Note: the PDK is modified. The flow below ran on ASAP7 with modified .lib files, in which the cells' delays, pin capacitances and power were randomly rescaled. The results are therefore not those of the original ASAP7. The other PDK files (.lef, .gds, wire RC) are unchanged.

### src/rtl/round_sequencer.sv
// round_sequencer
//
// Sequences one quiz level through four timed periods (prelim, game, answer,
// post), then waits in JUDGE for the judge result. A pass advances the level;
// a pass on the last level or any loss ends the game in OVER.
//
// Ports
//   Clk100M        in   sole clock, rising edge
//   reset          in   asynchronous, active-high reset
//   tick1Hz        in   one-cycle enable, once per second
//   startBtn       in   start request (honoured in IDLE and OVER only)
//   judgeValid     in   judge result strobe (honoured in JUDGE only)
//   judgeWin       in   1 = level passed, 0 = lost
//   pause          in   freezes the period timer (ROUND_SEQ_PAUSE_EN only)
//   pre/game/answer/post   out  one-hot period indicators
//   startGen/stopGen/stopCount/levelComplete  out  one-cycle entry pulses
//   secsLeft       out  seconds remaining in the current period
//   curLevel       out  current level index, 0-based
//   gameOver       out  game has ended
//   gameWon        out  outcome, valid while gameOver=1
//
// Optional feature: define ROUND_SEQ_PAUSE_EN to add the pause input.
//
// state   | meaning
// --------+---------------------------------------------
// IDLE    | after reset, waiting for startBtn
// PRE     | prelim period, PRE_SECS ticks
// GAME    | game period, GAME_SECS ticks
// ANSWER  | answer period, ANS_SECS ticks
// POST    | post period, POST_SECS ticks
// JUDGE   | waiting for judgeValid
// OVER    | game finished, waiting for startBtn

module round_sequencer #(
  parameter int PRE_SECS   = 3,
  parameter int GAME_SECS  = 10,
  parameter int ANS_SECS   = 5,
  parameter int POST_SECS  = 3,
  parameter int CNT_W      = 4,
  parameter int NUM_LEVELS = 8,
  parameter int LVL_W      = 4
) (
  input  logic             Clk100M,
  input  logic             reset,
  input  logic             tick1Hz,
  input  logic             startBtn,
  input  logic             judgeValid,
  input  logic             judgeWin,
`ifdef ROUND_SEQ_PAUSE_EN
  input  logic             pause,
`endif
  output logic             pre,
  output logic             game,
  output logic             answer,
  output logic             post,
  output logic             startGen,
  output logic             stopGen,
  output logic             stopCount,
  output logic             levelComplete,
  output logic [CNT_W-1:0] secsLeft,
  output logic [LVL_W-1:0] curLevel,
  output logic             gameOver,
  output logic             gameWon
);

  typedef enum logic [2:0] {
    S_IDLE, S_PRE, S_GAME, S_ANSWER, S_POST, S_JUDGE, S_OVER
  } state_t;

  localparam logic [CNT_W-1:0] PRE_LD  = CNT_W'(PRE_SECS);
  localparam logic [CNT_W-1:0] GAME_LD = CNT_W'(GAME_SECS);
  localparam logic [CNT_W-1:0] ANS_LD  = CNT_W'(ANS_SECS);
  localparam logic [CNT_W-1:0] POST_LD = CNT_W'(POST_SECS);
  localparam logic [CNT_W-1:0] ONE     = CNT_W'(1);
  localparam logic [LVL_W-1:0] LAST_LVL = LVL_W'(NUM_LEVELS - 1);

  state_t           state_q;
  logic             pre_q, game_q, answer_q, post_q;
  logic             start_gen_q, stop_gen_q, stop_count_q, level_complete_q;
  logic [CNT_W-1:0] secs_q;
  logic [LVL_W-1:0] level_q;
  logic             over_q, won_q;

  // A tick seen while paused is simply dropped, never remembered.
  logic tick_en;
`ifdef ROUND_SEQ_PAUSE_EN
  assign tick_en = tick1Hz & ~pause;
`else
  assign tick_en = tick1Hz;
`endif

  // Terminal count of the current timed period.
  logic secs_last;
  assign secs_last = (secs_q == ONE);

  always_ff @(posedge Clk100M or posedge reset) begin
    if (reset) begin
      state_q          <= S_IDLE;
      pre_q            <= 1'b0;
      game_q           <= 1'b0;
      answer_q         <= 1'b0;
      post_q           <= 1'b0;
      start_gen_q      <= 1'b0;
      stop_gen_q       <= 1'b0;
      stop_count_q     <= 1'b0;
      level_complete_q <= 1'b0;
      secs_q           <= '0;
      level_q          <= '0;
      over_q           <= 1'b0;
      won_q            <= 1'b0;
    end else begin
      start_gen_q      <= 1'b0;
      stop_gen_q       <= 1'b0;
      stop_count_q     <= 1'b0;
      level_complete_q <= 1'b0;

      case (state_q)
        S_IDLE: begin
          // A coincident tick is not applied to the freshly loaded count.
          if (startBtn) begin
            state_q <= S_PRE;
            pre_q   <= 1'b1;
            secs_q  <= PRE_LD;
          end
        end

        S_PRE: begin
          if (tick_en) begin
            if (secs_last) begin
              state_q     <= S_GAME;
              pre_q       <= 1'b0;
              game_q      <= 1'b1;
              secs_q      <= GAME_LD;
              start_gen_q <= 1'b1;
            end else begin
              secs_q <= secs_q - ONE;
            end
          end
        end

        S_GAME: begin
          if (tick_en) begin
            if (secs_last) begin
              state_q    <= S_ANSWER;
              game_q     <= 1'b0;
              answer_q   <= 1'b1;
              secs_q     <= ANS_LD;
              stop_gen_q <= 1'b1;
            end else begin
              secs_q <= secs_q - ONE;
            end
          end
        end

        S_ANSWER: begin
          if (tick_en) begin
            if (secs_last) begin
              state_q      <= S_POST;
              answer_q     <= 1'b0;
              post_q       <= 1'b1;
              secs_q       <= POST_LD;
              stop_count_q <= 1'b1;
            end else begin
              secs_q <= secs_q - ONE;
            end
          end
        end

        S_POST: begin
          if (tick_en) begin
            if (secs_last) begin
              state_q          <= S_JUDGE;
              post_q           <= 1'b0;
              secs_q           <= '0;
              level_complete_q <= 1'b1;
            end else begin
              secs_q <= secs_q - ONE;
            end
          end
        end

        S_JUDGE: begin
          if (judgeValid) begin
            if (judgeWin && (level_q != LAST_LVL)) begin
              state_q <= S_PRE;
              pre_q   <= 1'b1;
              secs_q  <= PRE_LD;
              level_q <= level_q + LVL_W'(1);
            end else begin
              // Either the final level was passed or the level was lost.
              state_q <= S_OVER;
              over_q  <= 1'b1;
              won_q   <= judgeWin;
            end
          end
        end

        S_OVER: begin
          if (startBtn) begin
            state_q <= S_PRE;
            pre_q   <= 1'b1;
            secs_q  <= PRE_LD;
            level_q <= '0;
            over_q  <= 1'b0;
            won_q   <= 1'b0;
          end
        end

        default: begin
          state_q <= S_IDLE;
          pre_q   <= 1'b0;
          game_q  <= 1'b0;
          answer_q <= 1'b0;
          post_q  <= 1'b0;
          secs_q  <= '0;
        end
      endcase
    end
  end

  assign pre           = pre_q;
  assign game          = game_q;
  assign answer        = answer_q;
  assign post          = post_q;
  assign startGen      = start_gen_q;
  assign stopGen       = stop_gen_q;
  assign stopCount     = stop_count_q;
  assign levelComplete = level_complete_q;
  assign secsLeft      = secs_q;
  assign curLevel      = level_q;
  assign gameOver      = over_q;
  assign gameWon       = won_q;

endmodule

### config.mk
export PLATFORM = asap7
export DESIGN_NAME = round_sequencer
export DESIGN_NICKNAME = d
export VERILOG_FILES = /design/src/rtl/round_sequencer.sv
export SDC_FILE = /design/constraint.sdc
export NUM_CORES = 1
export LEC_CHECK = 0
export ABC_CLOCK_PERIOD_IN_PS = 530
export BUFFER_PORTS_ARGS = -buffer_cell BUFx2_ASAP7_75t_R
export CAP_MARGIN = 10
export CORE_MARGIN = 1
export CORE_UTILIZATION = 55
export CORNER = WC
export CTS_CLUSTER_DIAMETER = 40
export DETAILED_ROUTE_END_ITERATION = 10
export HOLD_SLACK_MARGIN = 10.0
export PLACE_DENSITY = 0.89
export RECOVER_POWER = 50
export SLEW_MARGIN = 20
export SYNTH_ARGS = -nofsm -noshare
export SYNTH_HDL_FRONTEND = slang
export SYNTH_SLANG_ARGS = --single-unit
export WC_NLDM_LIB_FILES = /design/modified/asap7sc7p5t_AO_RVT_SS_nldm_211120.lib /design/modified/asap7sc7p5t_INVBUF_RVT_SS_nldm_220122.lib /design/modified/asap7sc7p5t_OA_RVT_SS_nldm_211120.lib /design/modified/asap7sc7p5t_SIMPLE_RVT_SS_nldm_211120.lib /design/modified/asap7sc7p5t_SEQ_RVT_SS_nldm_220123.lib
### constraint.sdc
# times in ps, capacitances in fF
create_clock -name Clk100M -period 530 [get_ports Clk100M]
set_input_delay 106 -clock Clk100M [delete_from_list [all_inputs] [get_ports Clk100M]]
set_output_delay 106 -clock Clk100M [all_outputs]
set_load 0.5 [all_outputs]
### asap7_excerpts/config.mk
# Excerpt of asap7/config.mk
# The design's config.mk overrides what is set with ?=.
export DONT_USE_CELLS          = *x1p*_ASAP7* *xp*_ASAP7*
export DONT_USE_CELLS          += SDF* ICG*
export PLACE_DENSITY ?= 0.60
export MIN_ROUTING_LAYER       ?= M2
export MIN_CLK_ROUTING_LAYER   ?= M4
export MAX_ROUTING_LAYER       ?= M7
### asap7_excerpts/tech.lef
# Excerpt of asap7/lef/asap7_tech_1x_201209.lef
LAYER M1
  TYPE ROUTING ;
  DIRECTION VERTICAL ;
  PITCH 0.036 ;
  WIDTH 0.018 ;
END M1
LAYER M2
  TYPE ROUTING ;
  DIRECTION HORIZONTAL ;
  WIDTH 0.018 ;
  PITCH 0.045 0.036 ;
END M2
LAYER M3
  TYPE ROUTING ;
  DIRECTION VERTICAL ;
  PITCH 0.036 ;
  WIDTH 0.018 ;
END M3
LAYER M4
  TYPE ROUTING ;
  DIRECTION HORIZONTAL ;
  PITCH 0.048 ;
  WIDTH 0.024 ;
END M4
LAYER M5
  TYPE ROUTING ;
  DIRECTION VERTICAL ;
  PITCH 0.048 ;
  WIDTH 0.024 ;
END M5
LAYER M6
  TYPE ROUTING ;
  DIRECTION HORIZONTAL ;
  PITCH 0.064 ;
  WIDTH 0.032 ;
END M6
LAYER M7
  TYPE ROUTING ;
  DIRECTION VERTICAL ;
  PITCH 0.064 ;
  WIDTH 0.032 ;
  TYPE ROUTING ;
  DIRECTION VERTICAL ;
END M7
# Excerpt of asap7/lef/asap7sc7p5t_28_R_1x_220121a.lef
SITE asap7sc7p5t
  CLASS CORE ;
  SIZE 0.054 BY 0.270 ;
END asap7sc7p5t
### asap7_excerpts/setRC.tcl
# Excerpt of asap7/setRC.tcl
# kohm/um and fF/um, for estimates until the routed wires are extracted.
set_layer_rc -layer M2 -resistance 4.62311E-02 -capacitance 1.84542E-01
set_layer_rc -layer M3 -resistance 3.63251E-02 -capacitance 1.53955E-01
set_layer_rc -layer M4 -resistance 2.03083E-02 -capacitance 1.89434E-01
set_layer_rc -layer M5 -resistance 1.93005E-02 -capacitance 1.71593E-01
set_layer_rc -layer M6 -resistance 1.18619E-02 -capacitance 1.76146E-01
set_layer_rc -layer M7 -resistance 1.25311E-02 -capacitance 1.47030E-01
set_wire_rc -signal -resistance 3.23151E-02 -capacitance 1.73323E-01
set_wire_rc -clock -resistance 5.13971E-02 -capacitance 1.44549E-01
### asap7_excerpts/modified/cells.lib
/* Modified .lib (not the original ASAP7 values) */
/* Excerpt of the modified library that the flow read. It holds, for a selection of cell families,
   the type with the most total area after synthesis (run 1). It also covers part of the worst setup
   path after synthesis (run 1). Some of that path's arcs have their delay table, with only the
   index points near the path's slews and loads. Of an arc's conditions, only those that set its
   delay on the path are kept. The other tables are samples, cut to their first index points. Units
   and nominal conditions, the same in each file, are given once. Other cells, attributes and tables
   are omitted. */
/* /design/modified/asap7sc7p5t_AO_RVT_SS_nldm_211120.lib (modified) */
library (asap7sc7p5t_AO_RVT_SS_nldm_211120) {
  delay_model : table_lookup;
  capacitive_load_unit (1,ff);
  leakage_power_unit : "1pW";
  time_unit : "1ps";
  voltage_unit : "1V";
  nom_voltage : 0.63;
  lu_table_template (delay_template_7x7_x1) {
    variable_1 : input_net_transition;
    variable_2 : total_output_net_capacitance;
  }
  cell (AO21x1_ASAP7_75t_R) {
    area : 0.08748;
    leakage_power () {
      value : 877.564;
    }
    pin (Y) {
      direction : output;
      function : "(A1 * A2) + (B)";
      timing () {
        related_pin : "B";
        timing_sense : positive_unate;
        timing_type : combinational;
        when : "(!A1 * A2)";
        cell_fall (delay_template_7x7_x1) {
          index_1 ("10, 20");
          index_2 ("0.72, 1.44");
          values ( \
            "31.9054, 36.4345", \
            "34.2027, 38.7431" \
          );
        }
      }
    }
    pin (A1) {
      direction : input;
      capacitance : 0.355009;
    }
    pin (A2) {
      direction : input;
      capacitance : 0.364494;
    }
    pin (B) {
      direction : input;
      capacitance : 0.365107;
    }
  }
}
/* /design/modified/asap7sc7p5t_INVBUF_RVT_SS_nldm_220122.lib (modified) */
library (asap7sc7p5t_INVBUF_RVT_SS_nldm_211120) {
  lu_table_template (delay_template_7x7_x1) {
    variable_1 : input_net_transition;
    variable_2 : total_output_net_capacitance;
  }
  power_lut_template (power_template_7x7_x1) {
    variable_1 : input_transition_time;
    variable_2 : total_output_net_capacitance;
  }
  cell (BUFx2_ASAP7_75t_R) {
    area : 0.0729;
    leakage_power () {
      value : 1206.98;
    }
    pin (Y) {
      direction : output;
      function : "A";
    }
    pin (A) {
      direction : input;
      capacitance : 0.491305;
    }
  }
  cell (BUFx6f_ASAP7_75t_R) {
    area : 0.1458;
    pin (Y) {
      direction : output;
      function : "A";
      timing () {
        related_pin : "A";
        timing_sense : positive_unate;
        timing_type : combinational;
        cell_fall (delay_template_7x7_x1) {
          index_1 ("10, 20, 40");
          index_2 ("2.88, 5.76");
          values ( \
            "33.9356, 38.3818", \
            "38.603, 43.138", \
            "47.823, 52.3889" \
          );
        }
      }
    }
    pin (A) {
      direction : input;
      capacitance : 1.08566;
    }
  }
  cell (INVx1_ASAP7_75t_R) {
    area : 0.04374;
    leakage_power () {
      value : 268.72;
    }
    pin (Y) {
      direction : output;
      function : "!A";
      timing () {
        related_pin : "A";
        timing_sense : negative_unate;
        timing_type : combinational;
        cell_rise (delay_template_7x7_x1) {
          index_1 ("5, 10, 20");
          index_2 ("0.72, 1.44");
          values ( \
            "11.3271, 16.6706", \
            "13.3443, 18.7246", \
            "17.3394, 22.8328" \
          );
        }
      }
      internal_power () {
        related_pin : "A";
        rise_power (power_template_7x7_x1) {
          index_1 ("5, 10");
          index_2 ("0.72, 1.44, 2.88");
          values ( \
            "0.0719088, 0.0730189, 0.073808", \
            "0.0698532, 0.0714355, 0.0723657" \
          );
        }
      }
    }
    pin (A) {
      direction : input;
      capacitance : 0.463013;
    }
  }
}
/* /design/modified/asap7sc7p5t_OA_RVT_SS_nldm_211120.lib (modified) */
library (asap7sc7p5t_OA_RVT_SS_nldm_211120) {
  lu_table_template (delay_template_7x7_x1) {
    variable_1 : input_net_transition;
    variable_2 : total_output_net_capacitance;
  }
  power_lut_template (power_template_7x7_x1) {
    variable_1 : input_transition_time;
    variable_2 : total_output_net_capacitance;
  }
  cell (OA211x2_ASAP7_75t_R) {
    area : 0.11664;
    pin (Y) {
      direction : output;
      function : "(A1 * B * C) + (A2 * B * C)";
      timing () {
        related_pin : "A1";
        timing_sense : positive_unate;
        timing_type : combinational;
        cell_fall (delay_template_7x7_x1) {
          index_1 ("5, 10, 20");
          index_2 ("1.44, 2.88");
          values ( \
            "62.3991, 70.2002", \
            "63.9551, 71.7686", \
            "66.8494, 74.6543" \
          );
        }
      }
    }
    pin (A1) {
      direction : input;
      capacitance : 0.407266;
    }
    pin (A2) {
      direction : input;
      capacitance : 0.433263;
    }
    pin (B) {
      direction : input;
      capacitance : 0.328448;
    }
    pin (C) {
      direction : input;
      capacitance : 0.33764;
    }
  }
  cell (OA21x2_ASAP7_75t_R) {
    area : 0.10206;
    leakage_power () {
      value : 1672.11;
    }
    pin (Y) {
      direction : output;
      function : "(A1 * B) + (A2 * B)";
      timing () {
        related_pin : "A2";
        timing_sense : positive_unate;
        timing_type : combinational;
        cell_fall (delay_template_7x7_x1) {
          index_1 ("20, 40");
          index_2 ("1.44, 2.88, 5.76");
          values ( \
            "51.5164, 58.2994, 69.4134", \
            "59.455, 66.2039, 77.0109" \
          );
        }
      }
      internal_power () {
        related_pin : "B";
        when : "(!A1 * A2)";
        rise_power (power_template_7x7_x1) {
          index_1 ("5, 10, 20");
          index_2 ("1.44, 2.88, 5.76");
          values ( \
            "0.0908516, 0.0948427, 0.0985611", \
            "0.0895805, 0.0934309, 0.0972134", \
            "0.0874335, 0.0909203, 0.0946975" \
          );
        }
      }
    }
    pin (A1) {
      direction : input;
      capacitance : 0.461705;
    }
    pin (A2) {
      direction : input;
      capacitance : 0.488632;
    }
    pin (B) {
      direction : input;
      capacitance : 0.478447;
    }
  }
}
/* /design/modified/asap7sc7p5t_SIMPLE_RVT_SS_nldm_211120.lib (modified) */
library (asap7sc7p5t_SIMPLE_RVT_SS_nldm_211120) {
  lu_table_template (delay_template_7x7_x1) {
    variable_1 : input_net_transition;
    variable_2 : total_output_net_capacitance;
  }
  cell (AND2x4_ASAP7_75t_R) {
    area : 0.1458;
    pin (Y) {
      direction : output;
      function : "(A * B)";
      timing () {
        related_pin : "A";
        timing_sense : positive_unate;
        timing_type : combinational;
        cell_fall (delay_template_7x7_x1) {
          index_1 ("20, 40, 80");
          index_2 ("2.88, 5.76");
          values ( \
            "34.4928, 39.2497", \
            "41.9893, 46.7052", \
            "53.9924, 58.9685" \
          );
        }
      }
    }
    pin (A) {
      direction : input;
      capacitance : 0.619328;
    }
    pin (B) {
      direction : input;
      capacitance : 0.594667;
    }
  }
  cell (AND3x1_ASAP7_75t_R) {
    area : 0.08748;
    leakage_power () {
      value : 557.886;
    }
    pin (Y) {
      direction : output;
      function : "(A * B * C)";
    }
    pin (A) {
      direction : input;
      capacitance : 0.356634;
    }
    pin (B) {
      direction : input;
      capacitance : 0.332236;
    }
    pin (C) {
      direction : input;
      capacitance : 0.331723;
    }
  }
  cell (NAND2x1_ASAP7_75t_R) {
    area : 0.08748;
    leakage_power () {
      value : 448.756;
    }
    pin (Y) {
      direction : output;
      function : "(!A) + (!B)";
      timing () {
        related_pin : "A";
        timing_sense : negative_unate;
        timing_type : combinational;
        cell_rise (delay_template_7x7_x1) {
          index_1 ("5, 10");
          index_2 ("0.72, 1.44, 2.88");
          values ( \
            "10.4164, 13.7193, 20.1859", \
            "11.5605, 14.8918, 21.3852" \
          );
        }
      }
    }
    pin (A) {
      direction : input;
      capacitance : 0.869405;
    }
    pin (B) {
      direction : input;
      capacitance : 0.868977;
    }
  }
  cell (NOR2x1_ASAP7_75t_R) {
    area : 0.08748;
    leakage_power () {
      value : 1082.02;
    }
    pin (Y) {
      direction : output;
      function : "(!A * !B)";
      timing () {
        related_pin : "A";
        timing_sense : negative_unate;
        timing_type : combinational;
        cell_rise (delay_template_7x7_x1) {
          index_1 ("5, 10");
          index_2 ("0.72, 1.44");
          values ( \
            "12.2713, 16.3634", \
            "13.7076, 17.83" \
          );
        }
      }
    }
    pin (A) {
      direction : input;
      capacitance : 0.893195;
    }
    pin (B) {
      direction : input;
      capacitance : 0.907871;
    }
  }
  cell (OR3x1_ASAP7_75t_R) {
    area : 0.08748;
    leakage_power () {
      value : 697.009;
    }
    pin (Y) {
      direction : output;
      function : "(A) + (B) + (C)";
      timing () {
        related_pin : "C";
        timing_sense : positive_unate;
        timing_type : combinational;
        cell_fall (delay_template_7x7_x1) {
          index_1 ("20, 40, 80");
          index_2 ("1.44, 2.88");
          values ( \
            "49.2203, 57.7972", \
            "52.7021, 61.2498", \
            "58.5121, 67.2678" \
          );
        }
      }
    }
    pin (A) {
      direction : input;
      capacitance : 0.444835;
    }
    pin (B) {
      direction : input;
      capacitance : 0.413831;
    }
    pin (C) {
      direction : input;
      capacitance : 0.414253;
    }
  }
  cell (TIEHIx1_ASAP7_75t_R) {
    area : 0.04374;
    leakage_power () {
      value : 0.56426;
    }
    pin (H) {
      direction : output;
      function : "1";
    }
  }
  cell (XNOR2x2_ASAP7_75t_R) {
    area : 0.16038;
    leakage_power () {
      value : 1672.78;
    }
    pin (Y) {
      direction : output;
      function : "(A * B) + (!A * !B)";
      timing () {
        related_pin : "A";
        timing_sense : positive_unate;
        timing_type : combinational;
        when : "B";
        cell_rise (delay_template_7x7_x1) {
          index_1 ("5, 10");
          index_2 ("1.44, 2.88");
          values ( \
            "24.8139, 29.3934", \
            "25.8437, 30.4248" \
          );
        }
      }
    }
    pin (A) {
      direction : input;
      capacitance : 0.866103;
    }
    pin (B) {
      direction : input;
      capacitance : 0.824439;
    }
  }
}
/* /design/modified/asap7sc7p5t_SEQ_RVT_SS_nldm_220123.lib (modified) */
library (asap7sc7p5t_SEQ_RVT_SS_nldm_220123) {
  lu_table_template (delay_template_7x7) {
    variable_1 : input_net_transition;
    variable_2 : total_output_net_capacitance;
  }
  power_lut_template (passive_power_template_7x1) {
    variable_1 : input_transition_time;
  }
  cell (DFFASRHQNx1_ASAP7_75t_R) {
    area : 0.37908;
    leakage_power () {
      value : 2002.19;
    }
    pin (QN) {
      direction : output;
      function : "IQN";
      timing () {
        related_pin : "CLK";
        timing_sense : non_unate;
        timing_type : rising_edge;
        cell_fall (delay_template_7x7) {
          index_1 ("5, 10");
          index_2 ("0.72, 1.44");
          values ( \
            "66.6866, 74.4497", \
            "68.2072, 75.9878" \
          );
        }
      }
    }
    pin (CLK) {
      direction : input;
      capacitance : 0.351525;
      internal_power () {
        when : "(!D * !RESETN * !SETN * !QN)";
        rise_power (passive_power_template_7x1) {
          index_1 ("5, 10");
          values ( \
            "0.125238, 0.124311" \
          );
        }
      }
    }
    pin (D) {
      direction : input;
      capacitance : 0.427527;
    }
    pin (RESETN) {
      direction : input;
      capacitance : 0.57026;
    }
    pin (SETN) {
      direction : input;
      capacitance : 0.831392;
    }
    ff (IQN,IQNN) {
      clear : "!SETN";
      clocked_on : "CLK";
      next_state : "!D";
      preset : "!RESETN";
    }
  }
}
The following results are with the modified .lib, not the original.
Word level (Yosys, flattened, before mapping)
Cells that the tools add are included.

storage, ports and cells
  register bits after elaboration = 21
  input bits = 6
  output and inout port bits = 18
  logic and storage cells = 108

operators by class
  add/subtract/negate cells = 2
  equal/unequal tests = 21
  mux-type cells = 52
  bitwise gates (word level) = 4
  reductions and logical operators = 16

operators by type and width
  operator               count
  $mux W4                14
  $mux W3                11
  $ne A2 B2 Y1 const B   12
  $pmux W4 S6            1
  $mux W1                18
  $pmux W3 S6            1
  $reduce_and A5 Y1      3
  $reduce_or A5 Y1       3
  $reduce_and A10 Y1     1
  $eq A3 B3 Y1 const B   3
  $pmux W1 S3            3
  $pmux W4 S2            1
  $reduce_and A4 Y1      2
  $reduce_and A7 Y1      1
  $eq A3 B2 Y1 const B   2
  $reduce_and A6 Y1      1
  $add A4 B1 Y4 const B  1
  $eq A4 B1 Y1 const B   1
  $ne A4 B3 Y1 const B   1
  $not A1 Y1             4
  $pmux W1 S2            2
  $pmux W1 S4            1
  $sub A4 B1 Y4 const B  1
  $eq A3 B1 Y1 const B   1
  6 further kinds        6

Longest topological paths before layout
Gate-level depths: netlist (run 1).

  depth after elaboration = 5
  mapped depth = 7
  mapped depth without buffers = 5

Least setup slack after synthesis (run 1)
Ideal clock, no wire load.

  path type = register -> register
  start point = register state_q[1]
  end point = register secs_q[0] (netlist: secsLeft[0])
  arrival time = 388.3 ps
  setup slack = 132.3 ps
  cell stages (with the launch flop) = 8
  period minus slack after synthesis = 397.7 ps
  cells stage by stage = DFFASRHQNx1 > BUFx6f > AND2x4 > OA211x2 > OR3x1 > OA21x2 > AO21x1 > BUFx6f

between the ends
  word-level cells in the longest chain between the ends = 4
  elaborated cells on any way between the ends = 17
  classes of those cells = eq/ne (13); mux (1); reduce/logical (3)

ends and longest elaborated chain
  item                                                     line  RTL
  start: declaration                                       77    state_t state_q;
  start signal: assignment                                 98    state_q <= S_IDLE;
  start signal: assignment                                 121   state_q <= S_PRE;
  start signal: assignment                                 130   state_q <= S_GAME;
  $eq A3 B3 Y1 / $logic_not A3 Y1 (equally long branches)  117   case (state_q)
  $reduce_or A2 Y1 (no source line)                        --
  $ne A2 B1 Y1 (no source line)                            --
  $reduce_and A7 Y1 (no source line)                       --
  end signal: assignment                                   136   secs_q <= secs_q - ONE;
  end signal: assignment                                   150   secs_q <= secs_q - ONE;
  end signal: assignment                                   164   secs_q <= secs_q - ONE;
  end: declaration                                         80    logic [CNT_W-1:0] secs_q;

Parallel ways exist; a longest one is shown, timed or not.
A chain may end at the register's enable or synchronous reset.

Worst setup path in the final report (run 1)
  start point = register state_q[2]
  end point = register secs_q[1] (netlist: secsLeft[1])

The elaborated chain is that of the path after synthesis.

Cells and area after synthesis (run 1), for the excerpt's cell types
instances and area
  library cell      count  total area (µm²)
  DFFASRHQNx1       21     7.961
  OA21x2            11     1.123
  INVx1             24     1.050
  OR3x1             12     1.050
  BUFx2             14     1.021
  AO21x1            11     0.962
  AND3x1            9      0.787
  NAND2x1           9      0.787
  XNOR2x2           3      0.481
  BUFx6f            2      0.292
  NOR2x1            3      0.262
  OA211x2           2      0.233
  AND2x4            1      0.146
  TIEHIx1           1      0.044
  other types (15)  44     5.030
  all cells         167    21.228

Worst setup path after synthesis (run 1), arc by arc
Ideal clock, no wire load.

start of the path
  path type = register -> register
  launch clock arrival = 0.0 ps

arc by arc
  library cell  pins     edges       slew at the input (ps)  load (fF)  cell delay (ps)  arrival at the output (ps)
  DFFASRHQNx1   CLK->QN  rise->fall  0.0                     1.08       69.1             69.1
  BUFx6f        A->Y     fall->fall  33.2                    4.77       47.7             116.8
  AND2x4        A->Y     fall->fall  21.2                    0.41       30.9             147.6
  OA211x2       A1->Y    fall->fall  10.6                    0.81       60.7             208.3
  OR3x1         C->Y     fall->fall  27.2                    2.64       57.6             265.9
  OA21x2        A2->Y    fall->fall  35.6                    0.37       52.7             318.6
  AO21x1        B->Y     fall->fall  16.4                    1.08       35.7             354.3
  BUFx6f        A->Y     fall->fall  18.6                    0.42       34.1             388.3

at the end point
  arrival time = 388.3 ps
  required time = 520.7 ps
  setup slack = 132.3 ps

The following results are with the modified .lib, not the original.
==> metrics.txt, run 1 <==
status=finished clean; cell count after synthesis=167; synth top area cells=DFFASRHQNx1 37%, OA21x2 5.3%, INVx1 4.9%, OR3x1 4.9%, BUFx2 4.8%; CORE AREA=approximately 37 um2; Remaining Overflow, GRT=0; Achievable Freq=2.27 GHz; Unique masters post-synth=29; M2 wire length=between 100 and 150 um; Max Slew Vio Count=0; largest net degree at the start of global routing=18; share of post-route cells with drive strength above 1=27.5%; GP Congestion=between 0.5 and 0.6; DRT Pass-1 Iters=4; Residual DRC=0; Min-Delay Path Class=in2async; GRT Total Usage=7.67%; CTS root buffer=BUFx2; ANT cells=0; routed wl M3=between 200 and 250 um; Worst-Skew Late Latency=approximately 91 ps; Port Buf Inserts=23; Clock Skews=between 7 and 8 ps; Setup-failing EPs final=0; filler instances=202; M3 Usage GRT=between 15 and 20%; Rows=22; syn_area_per_cell=about 0.13 um2; sequential fraction of the synthesis area=37.5%; Hold Buf Count CTS=0; Starting Density=58.1%; CTS tree=done; GRT M4 Usage=around 1.8%; P&R area growth vs syn=13.7%; Yosys top cell by area=DFFASRHQNx1; Num CTS Buffers=3; total negative setup slack=0 ps; endpoint class of the critical path=flip-flop; H-tree levels=1; RSZ-0062 raised after global routing=false; Least-Margin Pin Slew=approximately 150 ps; Clock transition at path regs=around 63 ps; area of the multi-input gates=10.6 um2; post-CTS setup buffer count=0; register area=7.96 um2; M4 routed WL=approximately 50 um; Vias=about 1600; final hold violations=0; highest ir drop seen on vdd=0.00186 V; Vias/cell=between 6 and 7; critical path arrival=about 500 ps; vias in the first global route=1547; ANT nets after route=0; Die X=8.21 um; CTS resizes=0; drt initial violations=52; Max Cap Viol=0; crit path kind=reg2reg; WL final=395 um; CTS sink cnt=21; flops & latches, synth=21; M2 GRT Util=between 10% and 20%; Die ar.=67.4 um2; wire length of the first global-routing pass=between 600 and 700 um; post-route cell area=24.1 um2; busiest grt layer=M3; num ports=24; reg-to-reg setup timing slack=roughly 90 ps; pwr/cell area=5870 nW/um2; DR WL/cell=about 1.6 um; Min Clock Period, post-route=between 400 and 500 ps; worst rel slew slack=53.8%; Yosys warning count=1; Final period util=between 80% and 90%; crit start category=flip-flop; Bufs on Longest Clock Path=2; post-DP HPWL=around 310 um; Leak Pwr=120 nW; CP required=roughly 590 ps; fin nets=207; Mapped Area=about 21 um2; Yosys top cell area share=37.5%; Die Height=~8.2 um; Critical Path Fanout Max=12; DP Area=approximately 24 um2
==> layer usage <==
layer	part of all wire [%]	vias to the layer above
M7	0	-
M6	0	0
M3	53	128
M1	-	614
M4	13	19
M5	3.8	0
M2	30	864
==> worst max-delay path, stage by stage (launching register included) <==
cell	delay, ps
DFFASRHQNx1	128
INVx1	70
AND2x2	54
OA211x2	83
OR3x1	50
OAI22x1	27
==> path summary, 6_finish.rpt <==
check,start,depth (start not counted),end
setup / recovery,state_q[2],5,secsLeft[1]
hold reg to reg,pre,1,pre
setup reg to reg,state_q[2],5,secsLeft[1]
min in group Clk100M,tick1Hz,2,stopGen
hold / removal,reset,2,gameOver
max in group asynchronous,reset,3,game
==> placed cells by master (no fill, tap or decap), types with 9 or more instances in the layout <==
master and count:
AND3x1 9, OR3x1 12, BUFx2 29, INVx1 26, AO21x1 11, NAND2x1 9, DFFASRHQNx1 21, OA21x2 11
TIEHIx1 21
==> power by group <==
| group | switching, mW | internal (mW) |
|---|---|---|
| combinational | 0.0459 | 0.0406 |
| sequential | 0.0133 | 0.0282 |
| clock | 0.00934 | 0.00413 |
| total | 0.0686 | 0.0730 |
==> cell usage after synthesis <==
library cell / n
AOI21x1: 7
AOI211x1: 2
OA211x2: 2
OR4x1: 2
AO32x1: 3
AND2x2: 7
AND4x1: 4
OAI21x1: 3
AND5x1: 2
AND3x1: 9
NAND2x1: 9
AO22x1: 3
BUFx3: 2
AND2x4: 1
DFFASRHQNx1: 21
OR3x1: 12
TIEHIx1: 1
INVx2: 1
OAI22x1: 2
BUFx6f: 2
OR2x2: 1
XNOR2x2: 3
NOR2x1: 3
OR5x1: 1
INVx1: 24
OA21x2: 11
AO221x1: 4
AO21x1: 11
BUFx2: 14
==> state kept, by name, indices dropped and copies added (netlist names) <==
| register | count |
|---|---|
| secsLeft | 4 |
| levelComplete | 1 |
| pre | 1 |
| startGen | 1 |
| curLevel | 4 |
| answer | 1 |
| post | 1 |
| stopCount | 1 |
| game | 1 |
| gameOver | 1 |
| state_q | 3 |
| gameWon | 1 |
| stopGen | 1 |
==> cells by family after synthesis <==
kind of cell	share of synthesized area, %
simple gates	22.1
compound gates	25.7
buf+inv	12.2
flops	37.5
xor+xnor	2.27
other cells	0.206
==> area by class of cell <==
cell class | count | area share [%]
Clock buffer | 3 | 0.906
Clock inverter | 1 | 0.181
Inverter | 25 | 4.53
Multi-Input combinational cell | 102 | 44.0
Sequential cell | 21 | 33.0
Tap cell | 44 | 5.32
Tie cell | 21 | 3.81
Timing Repair Buffer | 27 | 8.22
==> metrics by stage <==
step	utilization [%]	setup WS, ps	hold slack, ps	std cells	power, mW
2_1_floorplan	-	132	66.6	187	0.119
3_3_place_gp	65.0	114	70.8	238	0.126
3_5_place_dp	65.6	105	72.7	240	0.129
4_1_cts	66.3	93.2	36.0	244	0.142
5_1_grt	66.0	75.7	31.8	244	0.150
6_report	66.0	90.0	33.5	244	0.142
Note: power is estimated with default switching activity, not from simulation.
==> run 2: changes to the inputs <==
Settings changed: ABC_CLOCK_PERIOD_IN_PS 530 to 410.
Clock period 530 ps to 410 ps, I/O delays scaled along.
The following results are with the modified .lib, not the original.
==> metrics.txt, run 2 (synthesis results as in run 1) <==
status=finished clean (unchanged); CP required=472 ps (was 594 ps); P&R area growth vs syn=15.2% (was 13.7%); Vias=1637 (was 1625); ANT cells=0 (unchanged); final hold violations=0 (unchanged); post-DP HPWL=309 um (was 314 um); CTS sink cnt=21 (unchanged); drt initial violations=46 (was 52); Num CTS Buffers=3 (unchanged); reg-to-reg setup timing slack=20 ps (was 90 ps); Vias/cell=6.63 (was 6.66); crit path kind=reg2reg (unchanged); filler instances=208 (was 202); critical path arrival=452 ps (was 504 ps); Port Buf Inserts=23 (unchanged); wire length of the first global-routing pass=659 um (was 674 um); Min-Delay Path Class=in2async (unchanged); share of post-route cells with drive strength above 1=28.6% (was 27.5%); Achievable Freq=2.57 GHz (was 2.27 GHz); fin nets=210 (was 207); reg2reg end=secsLeft[1] (unchanged); DRT Pass-1 Iters=3 (was 4); Fin Hold WS=12.8 ps (was 33.5 ps); Clock transition at path regs=62 ps (was 63 ps); DR WL/cell=1.56 um (was 1.62 um); Residual DRC=0 (unchanged); num ports=24 (unchanged); H-tree levels=1 (unchanged); slowest CP cell=DFFASRHQNx1 (unchanged); Critical Path Fanout Max=8 (was 12); Max Cap Viol=0 (unchanged); worst rel slew slack=64.5% (was 53.8%); total negative setup slack=0 ps (unchanged); GP Congestion=0.567 (was 0.521); Bufs on Longest Clock Path=2 (unchanged); Max Slew Vio Count=0 (unchanged); area of the multi-input gates=10.6 um2 (unchanged); Crit path largest cell delay=113 ps (was 128 ps); highest ir drop seen on vdd=0.00242 V (was 0.00186 V); Die X=8.21 um (unchanged); Crit Reg-Reg Startpoint=state_q[1] (was state_q[2]); Setup-failing EPs final=0 (unchanged); commonest non-fill, non-tap cell in the layout=BUFx2 (unchanged); most frequent cells in the layout=28 x BUFx2, 26 x INVx1, 21 x DFFASRHQNx1, 21 x TIEHIx1, 12 x OR3x1 (was 29 x BUFx2, 26 x INVx1, 21 x DFFASRHQNx1, 21 x TIEHIx1, 12 x OR3x1); register area=7.96 um2 (unchanged); endpoint class of the critical path=flip-flop (unchanged); crit-path most repeated cell=OR3x1; crit-path cells=AND2x4 > OA211x2 > OR3x1 > OR3x1 > OAI22x1 (was INVx1 > AND2x2 > OA211x2 > OR3x1 > OAI22x1); Die ar.=67.4 um2 (unchanged); CORE AREA=36.6 um2 (unchanged); Die Height=8.21 um (unchanged); Leak Pwr=126 nW (was 120 nW); Final period util=95.0% (was 83.0%); CTS resizes=0 (unchanged); Least-Margin Pin Slew=113 ps (was 148 ps); WL final=385 um (was 395 um); Clock Skews=7.49 ps (was 7.82 ps); Remaining Overflow, GRT=0 (unchanged); Worst-Skew Late Latency=90 ps (was 91 ps); reg2reg path depth=5 (unchanged); GRT Total Usage=7.51% (was 7.67%); post-CTS setup buffer count=0 (unchanged); Min Clock Period, post-route=390 ps (was 440 ps); RSZ-0062 raised after global routing=false (unchanged); Hold Buf Count CTS=0 (unchanged); largest net degree at the start of global routing=15 (was 18); CTS root buffer=BUFx2 (unchanged); crit start category=flip-flop (unchanged); Rows=22 (unchanged); vias in the first global route=1543 (was 1547); Starting Density=58.1% (unchanged); pwr/cell area=7610 nW/um2 (was 5870 nW/um2); ANT nets after route=0 (unchanged); CTS tree=done (unchanged)
-- run 2: changes by cell type in the layout (fill, tap and decap cells not counted) --
cell    delta
BUFx2      -1
BUFx3      +3
BUFx6f     +1
-- run 2: how the worst max path moves through the flow --
| stage | cells past startpoint | from | to |
|---|---|---|---|
| 3_5_place_dp | 5 | state_q[1] | secsLeft[1] |
| 3_3_place_gp | 6 | startBtn | secsLeft[1] |
| 4_1_cts | 5 | state_q[1] | secsLeft[1] |
| 2_1_floorplan | 7 | state_q[1] | secsLeft[0] |
| 5_1_grt | 5 | state_q[1] | secsLeft[1] |
| 6_report | 5 | state_q[1] | secsLeft[1] |
-- run 2: critical path, delay by kind of cell (launching register included) --
kind / cells / cell delay, ps
compound gates: 2 / 89
simple gates: 3 / 159
flops: 1 / 113
-- run 2: metrics by stage --
step / power [mW] / util, % / cell area, um2 / setup WS, ps / std cells
3_5_place_dp: 0.169 / 66.4 / 24.3 / 31.9 / 243
6_report: 0.186 / 66.9 / 24.5 / 20.4 / 247
5_1_grt: 0.196 / 66.9 / 24.5 / 9.73 / 247
3_3_place_gp: 0.165 / 65.8 / 24.1 / 36.5 / 241
4_1_cts: 0.186 / 67.1 / 24.5 / 20.5 / 247
2_1_floorplan: 0.154 / - / 22.1 / 12.3 / 187
-- run 2: where the power goes --
part,internal [mW],switching [mW]
Clock,0.00533,0.0118
Combinational,0.0552,0.0634
Sequential,0.0365,0.0139
-- run 2: area by class of cell --
| class | instances | area share, % |
|---|---|---|
| multi-input cells | 102 | 43.4 |
| clock inverters | 1 | 0.179 |
| inverters | 25 | 4.47 |
| well taps | 44 | 5.24 |
| flip-flops and latches | 21 | 32.5 |
| repair buffers | 30 | 9.48 |
| tie cells | 21 | 3.75 |
| clock buffers | 3 | 0.894 |
-- run 2: metal layers --
layer,global-route usage (%),share of wire (%),up-vias,routed length (um)
M1,-,-,620,-
M3,16.0,52,110,200
M6,0,0,0,0
M5,2.71,3.9,0,15
M4,1.97,11,20,41
M2,16.0,33,887,127
M7,0,0,-,0
==> run 3: changes to the inputs <==
Settings changed: CORE_UTILIZATION 55 to 57, PLACE_DENSITY 0.89 to 0.91.
The following results are with the modified .lib, not the original.
==> metrics.txt, run 3 (synthesis results as in run 1) <==
num ports=24 (unchanged); final hold violations=0 (unchanged); Fin Hold WS=30.9 ps (was 12.8 ps); Pint=0.103 mW (was 0.0970 mW); Rows=22 (unchanged); Switching Power=0.0919 mW (was 0.0891 mW); routed wl M3=219 um (was 200 um); Min-Delay Path Class=in2reg (was in2async); Placed Cells=246 (was 243); slowest CP cell=DFFASRHQNx1 (unchanged); Clock transition at path regs=65 ps (was 62 ps); Least-Margin Pin Slew=118 ps (was 113 ps); Comb power frac=64.0% (was 63.7%); pwr/cell area=7850 nW/um2 (was 7610 nW/um2); CP required=480 ps (was 472 ps); crit-path cells=AND2x4 > OA211x2 > OR3x1 > NOR2x1 > OA21x2 (was AND2x4 > OA211x2 > OR3x1 > OR3x1 > OAI22x1); largest net degree at the start of global routing=13 (was 15); Crit path max-delay family=simple AND/OR/NAND/NOR gates (unchanged); Max Slew Vio Count=0 (unchanged); Leak Pwr=130 nW (was 126 nW); endpoint class of the critical path=flip-flop (unchanged); H-tree levels=1 (unchanged); Residual DRC=0 (unchanged); Die ar.=65.6 um2 (was 67.4 um2); Layout Cells excl Fill=251 (was 247); fin nets=214 (was 210); Setup-failing EPs final=0 (unchanged); GP Congestion=0.543 (was 0.567); RSZ-0062 raised after global routing=false (unchanged); total negative setup slack=0 ps (unchanged); vias in the first global route=1556 (was 1543); Die X=8.10 um (was 8.21 um); DR WL/cell=1.61 um (was 1.56 um); Max Cap Viol=0 (unchanged); post-CTS setup buffer count=0 (unchanged); ANT cells=0 (unchanged); Bufs on Longest Clock Path=2 (unchanged); post-DP HPWL=331 um (was 309 um); M2 wire length=132 um (was 127 um); crit path kind=reg2reg (unchanged); Clk pwr share=11.0% (was 9.2%); status=finished clean (unchanged); Clock Skews=8.79 ps (was 7.49 ps); P&R area growth vs syn=17.0% (was 15.2%); post-route cell area=24.8 um2 (was 24.5 um2); sequential share of power=25.0% (was 27.1%); Final period util=96.3% (was 95.0%); sw frac=47.2% (was 47.8%); highest ir drop seen on vdd=0.00254 V (was 0.00242 V); Num CTS Buffers=3 (unchanged); filler instances=195 (was 208); Die Height=8.10 um (was 8.21 um); pre-CTS WS=25.4 ps (was 31.9 ps); CORE AREA=35.9 um2 (was 36.6 um2); DRT Pass-1 Iters=2 (was 3); wire length of the first global-routing pass=682 um (was 659 um); DP Area=24.5 um2 (was 24.3 um2); Vias/cell=6.64 (was 6.63); most frequent cells in the layout=30 x BUFx2, 25 x INVx1, 21 x DFFASRHQNx1, 21 x TIEHIx1, 12 x OR3x1 (was 28 x BUFx2, 26 x INVx1, 21 x DFFASRHQNx1, 21 x TIEHIx1, 12 x OR3x1); Min Clock Period, post-route=395 ps (was 390 ps); critical path arrival=465 ps (was 452 ps); Port Buf Inserts=23 (unchanged); CTS tree=done (unchanged); Final Util=69.1% (was 66.9%); Design Power=0.195 mW (was 0.186 mW); M4 routed WL=36 um (was 41 um); worst rel slew slack=63.1% (was 64.5%); Worst-Skew Late Latency=91 ps (was 90 ps); Buf/Inv on CP=0 (unchanged); Critical Path Fanout Max=9 (was 8); ANT nets after route=0 (unchanged); Vias=1666 (was 1637); commonest non-fill, non-tap cell in the layout=BUFx2 (unchanged); Remaining Overflow, GRT=0 (unchanged); smallest setup slack after layout=15.3 ps (was 20.4 ps); WL final=403 um (was 385 um); drt initial violations=106 (was 46); CTS root buffer=BUFx2 (unchanged); share of post-route cells with drive strength above 1=30.4% (was 28.6%); Starting Density=59.1% (was 58.1%); Achievable Freq=2.53 GHz (was 2.57 GHz); GRT Total Usage=7.81% (was 7.51%); Crit path largest cell delay=118 ps (was 113 ps); CTS sink cnt=21 (unchanged); crit start category=flip-flop (unchanged)
run 3: cell count changes in the layout (fill, tap and decap cells not counted):
| cell | previous run | this run |
|---|---|---|
| BUFx3 | 4 | 7 |
| BUFx2 | 28 | 30 |
| INVx1 | 26 | 25 |
run 3: repair_timing:
item / CTS / global route
hold buffers: 0 / 1
endpoints found under the hold margin: 0 / 2
resized for setup: 0 / 0
run 3: worst reg2reg max path: stages, from the launching register on:
cell and delay (ps):
DFFASRHQNx1 118, AND2x4 48, OA211x2 64, OR3x1 62, NOR2x1 33, OA21x2 51
run 3: layout make-up:
class | instances | area [um2] | area share (%)
clock buffers | 4 | 0.365 | 1.47
well taps | 44 | 1.28 | 5.17
repair buffers | 34 | 2.58 | 10.4
inverters | 25 | 1.09 | 4.40
flip-flops and latches | 21 | 7.96 | 32.1
tie cells | 21 | 0.919 | 3.70
multi-input cells | 102 | 10.6 | 42.8
run 3: power groups by stage:
stage          logic [mW]  clock network [mW]  registers, mW
2_1_floorplan       0.108                   0         0.0459
3_3_place_gp        0.119                   0         0.0489
3_5_place_dp        0.123                   0         0.0496
4_1_cts             0.124              0.0218         0.0489
5_1_grt             0.131              0.0234         0.0500
6_report            0.125              0.0215         0.0488
run 3: layer usage:
layer  vias to the layer above  track usage [%]  part of all wire (%)
M7                           -                0                     0
M2                         896             16.5                    33
M4                          21             2.00                   8.9
M1                         628                -                     -
M3                         121             16.9                    54
M5                           0             2.49                   3.5
M6                           0                0                     0
run 3: final timing paths:
check / slack (ps) / end / from / depth (start not counted)
min in group asynchronous: 49 / gameOver / reset / 3
worst max-delay path: 15 / secsLeft[3] / state_q[1] / 5
worst min-delay path: 31 / stopGen / tick1Hz / 2
max in group asynchronous: 247 / secsLeft[1] / reset / 4
worst min register to register: 71 / pre / pre / 1
worst max register to register: 15 / secsLeft[3] / state_q[1] / 5
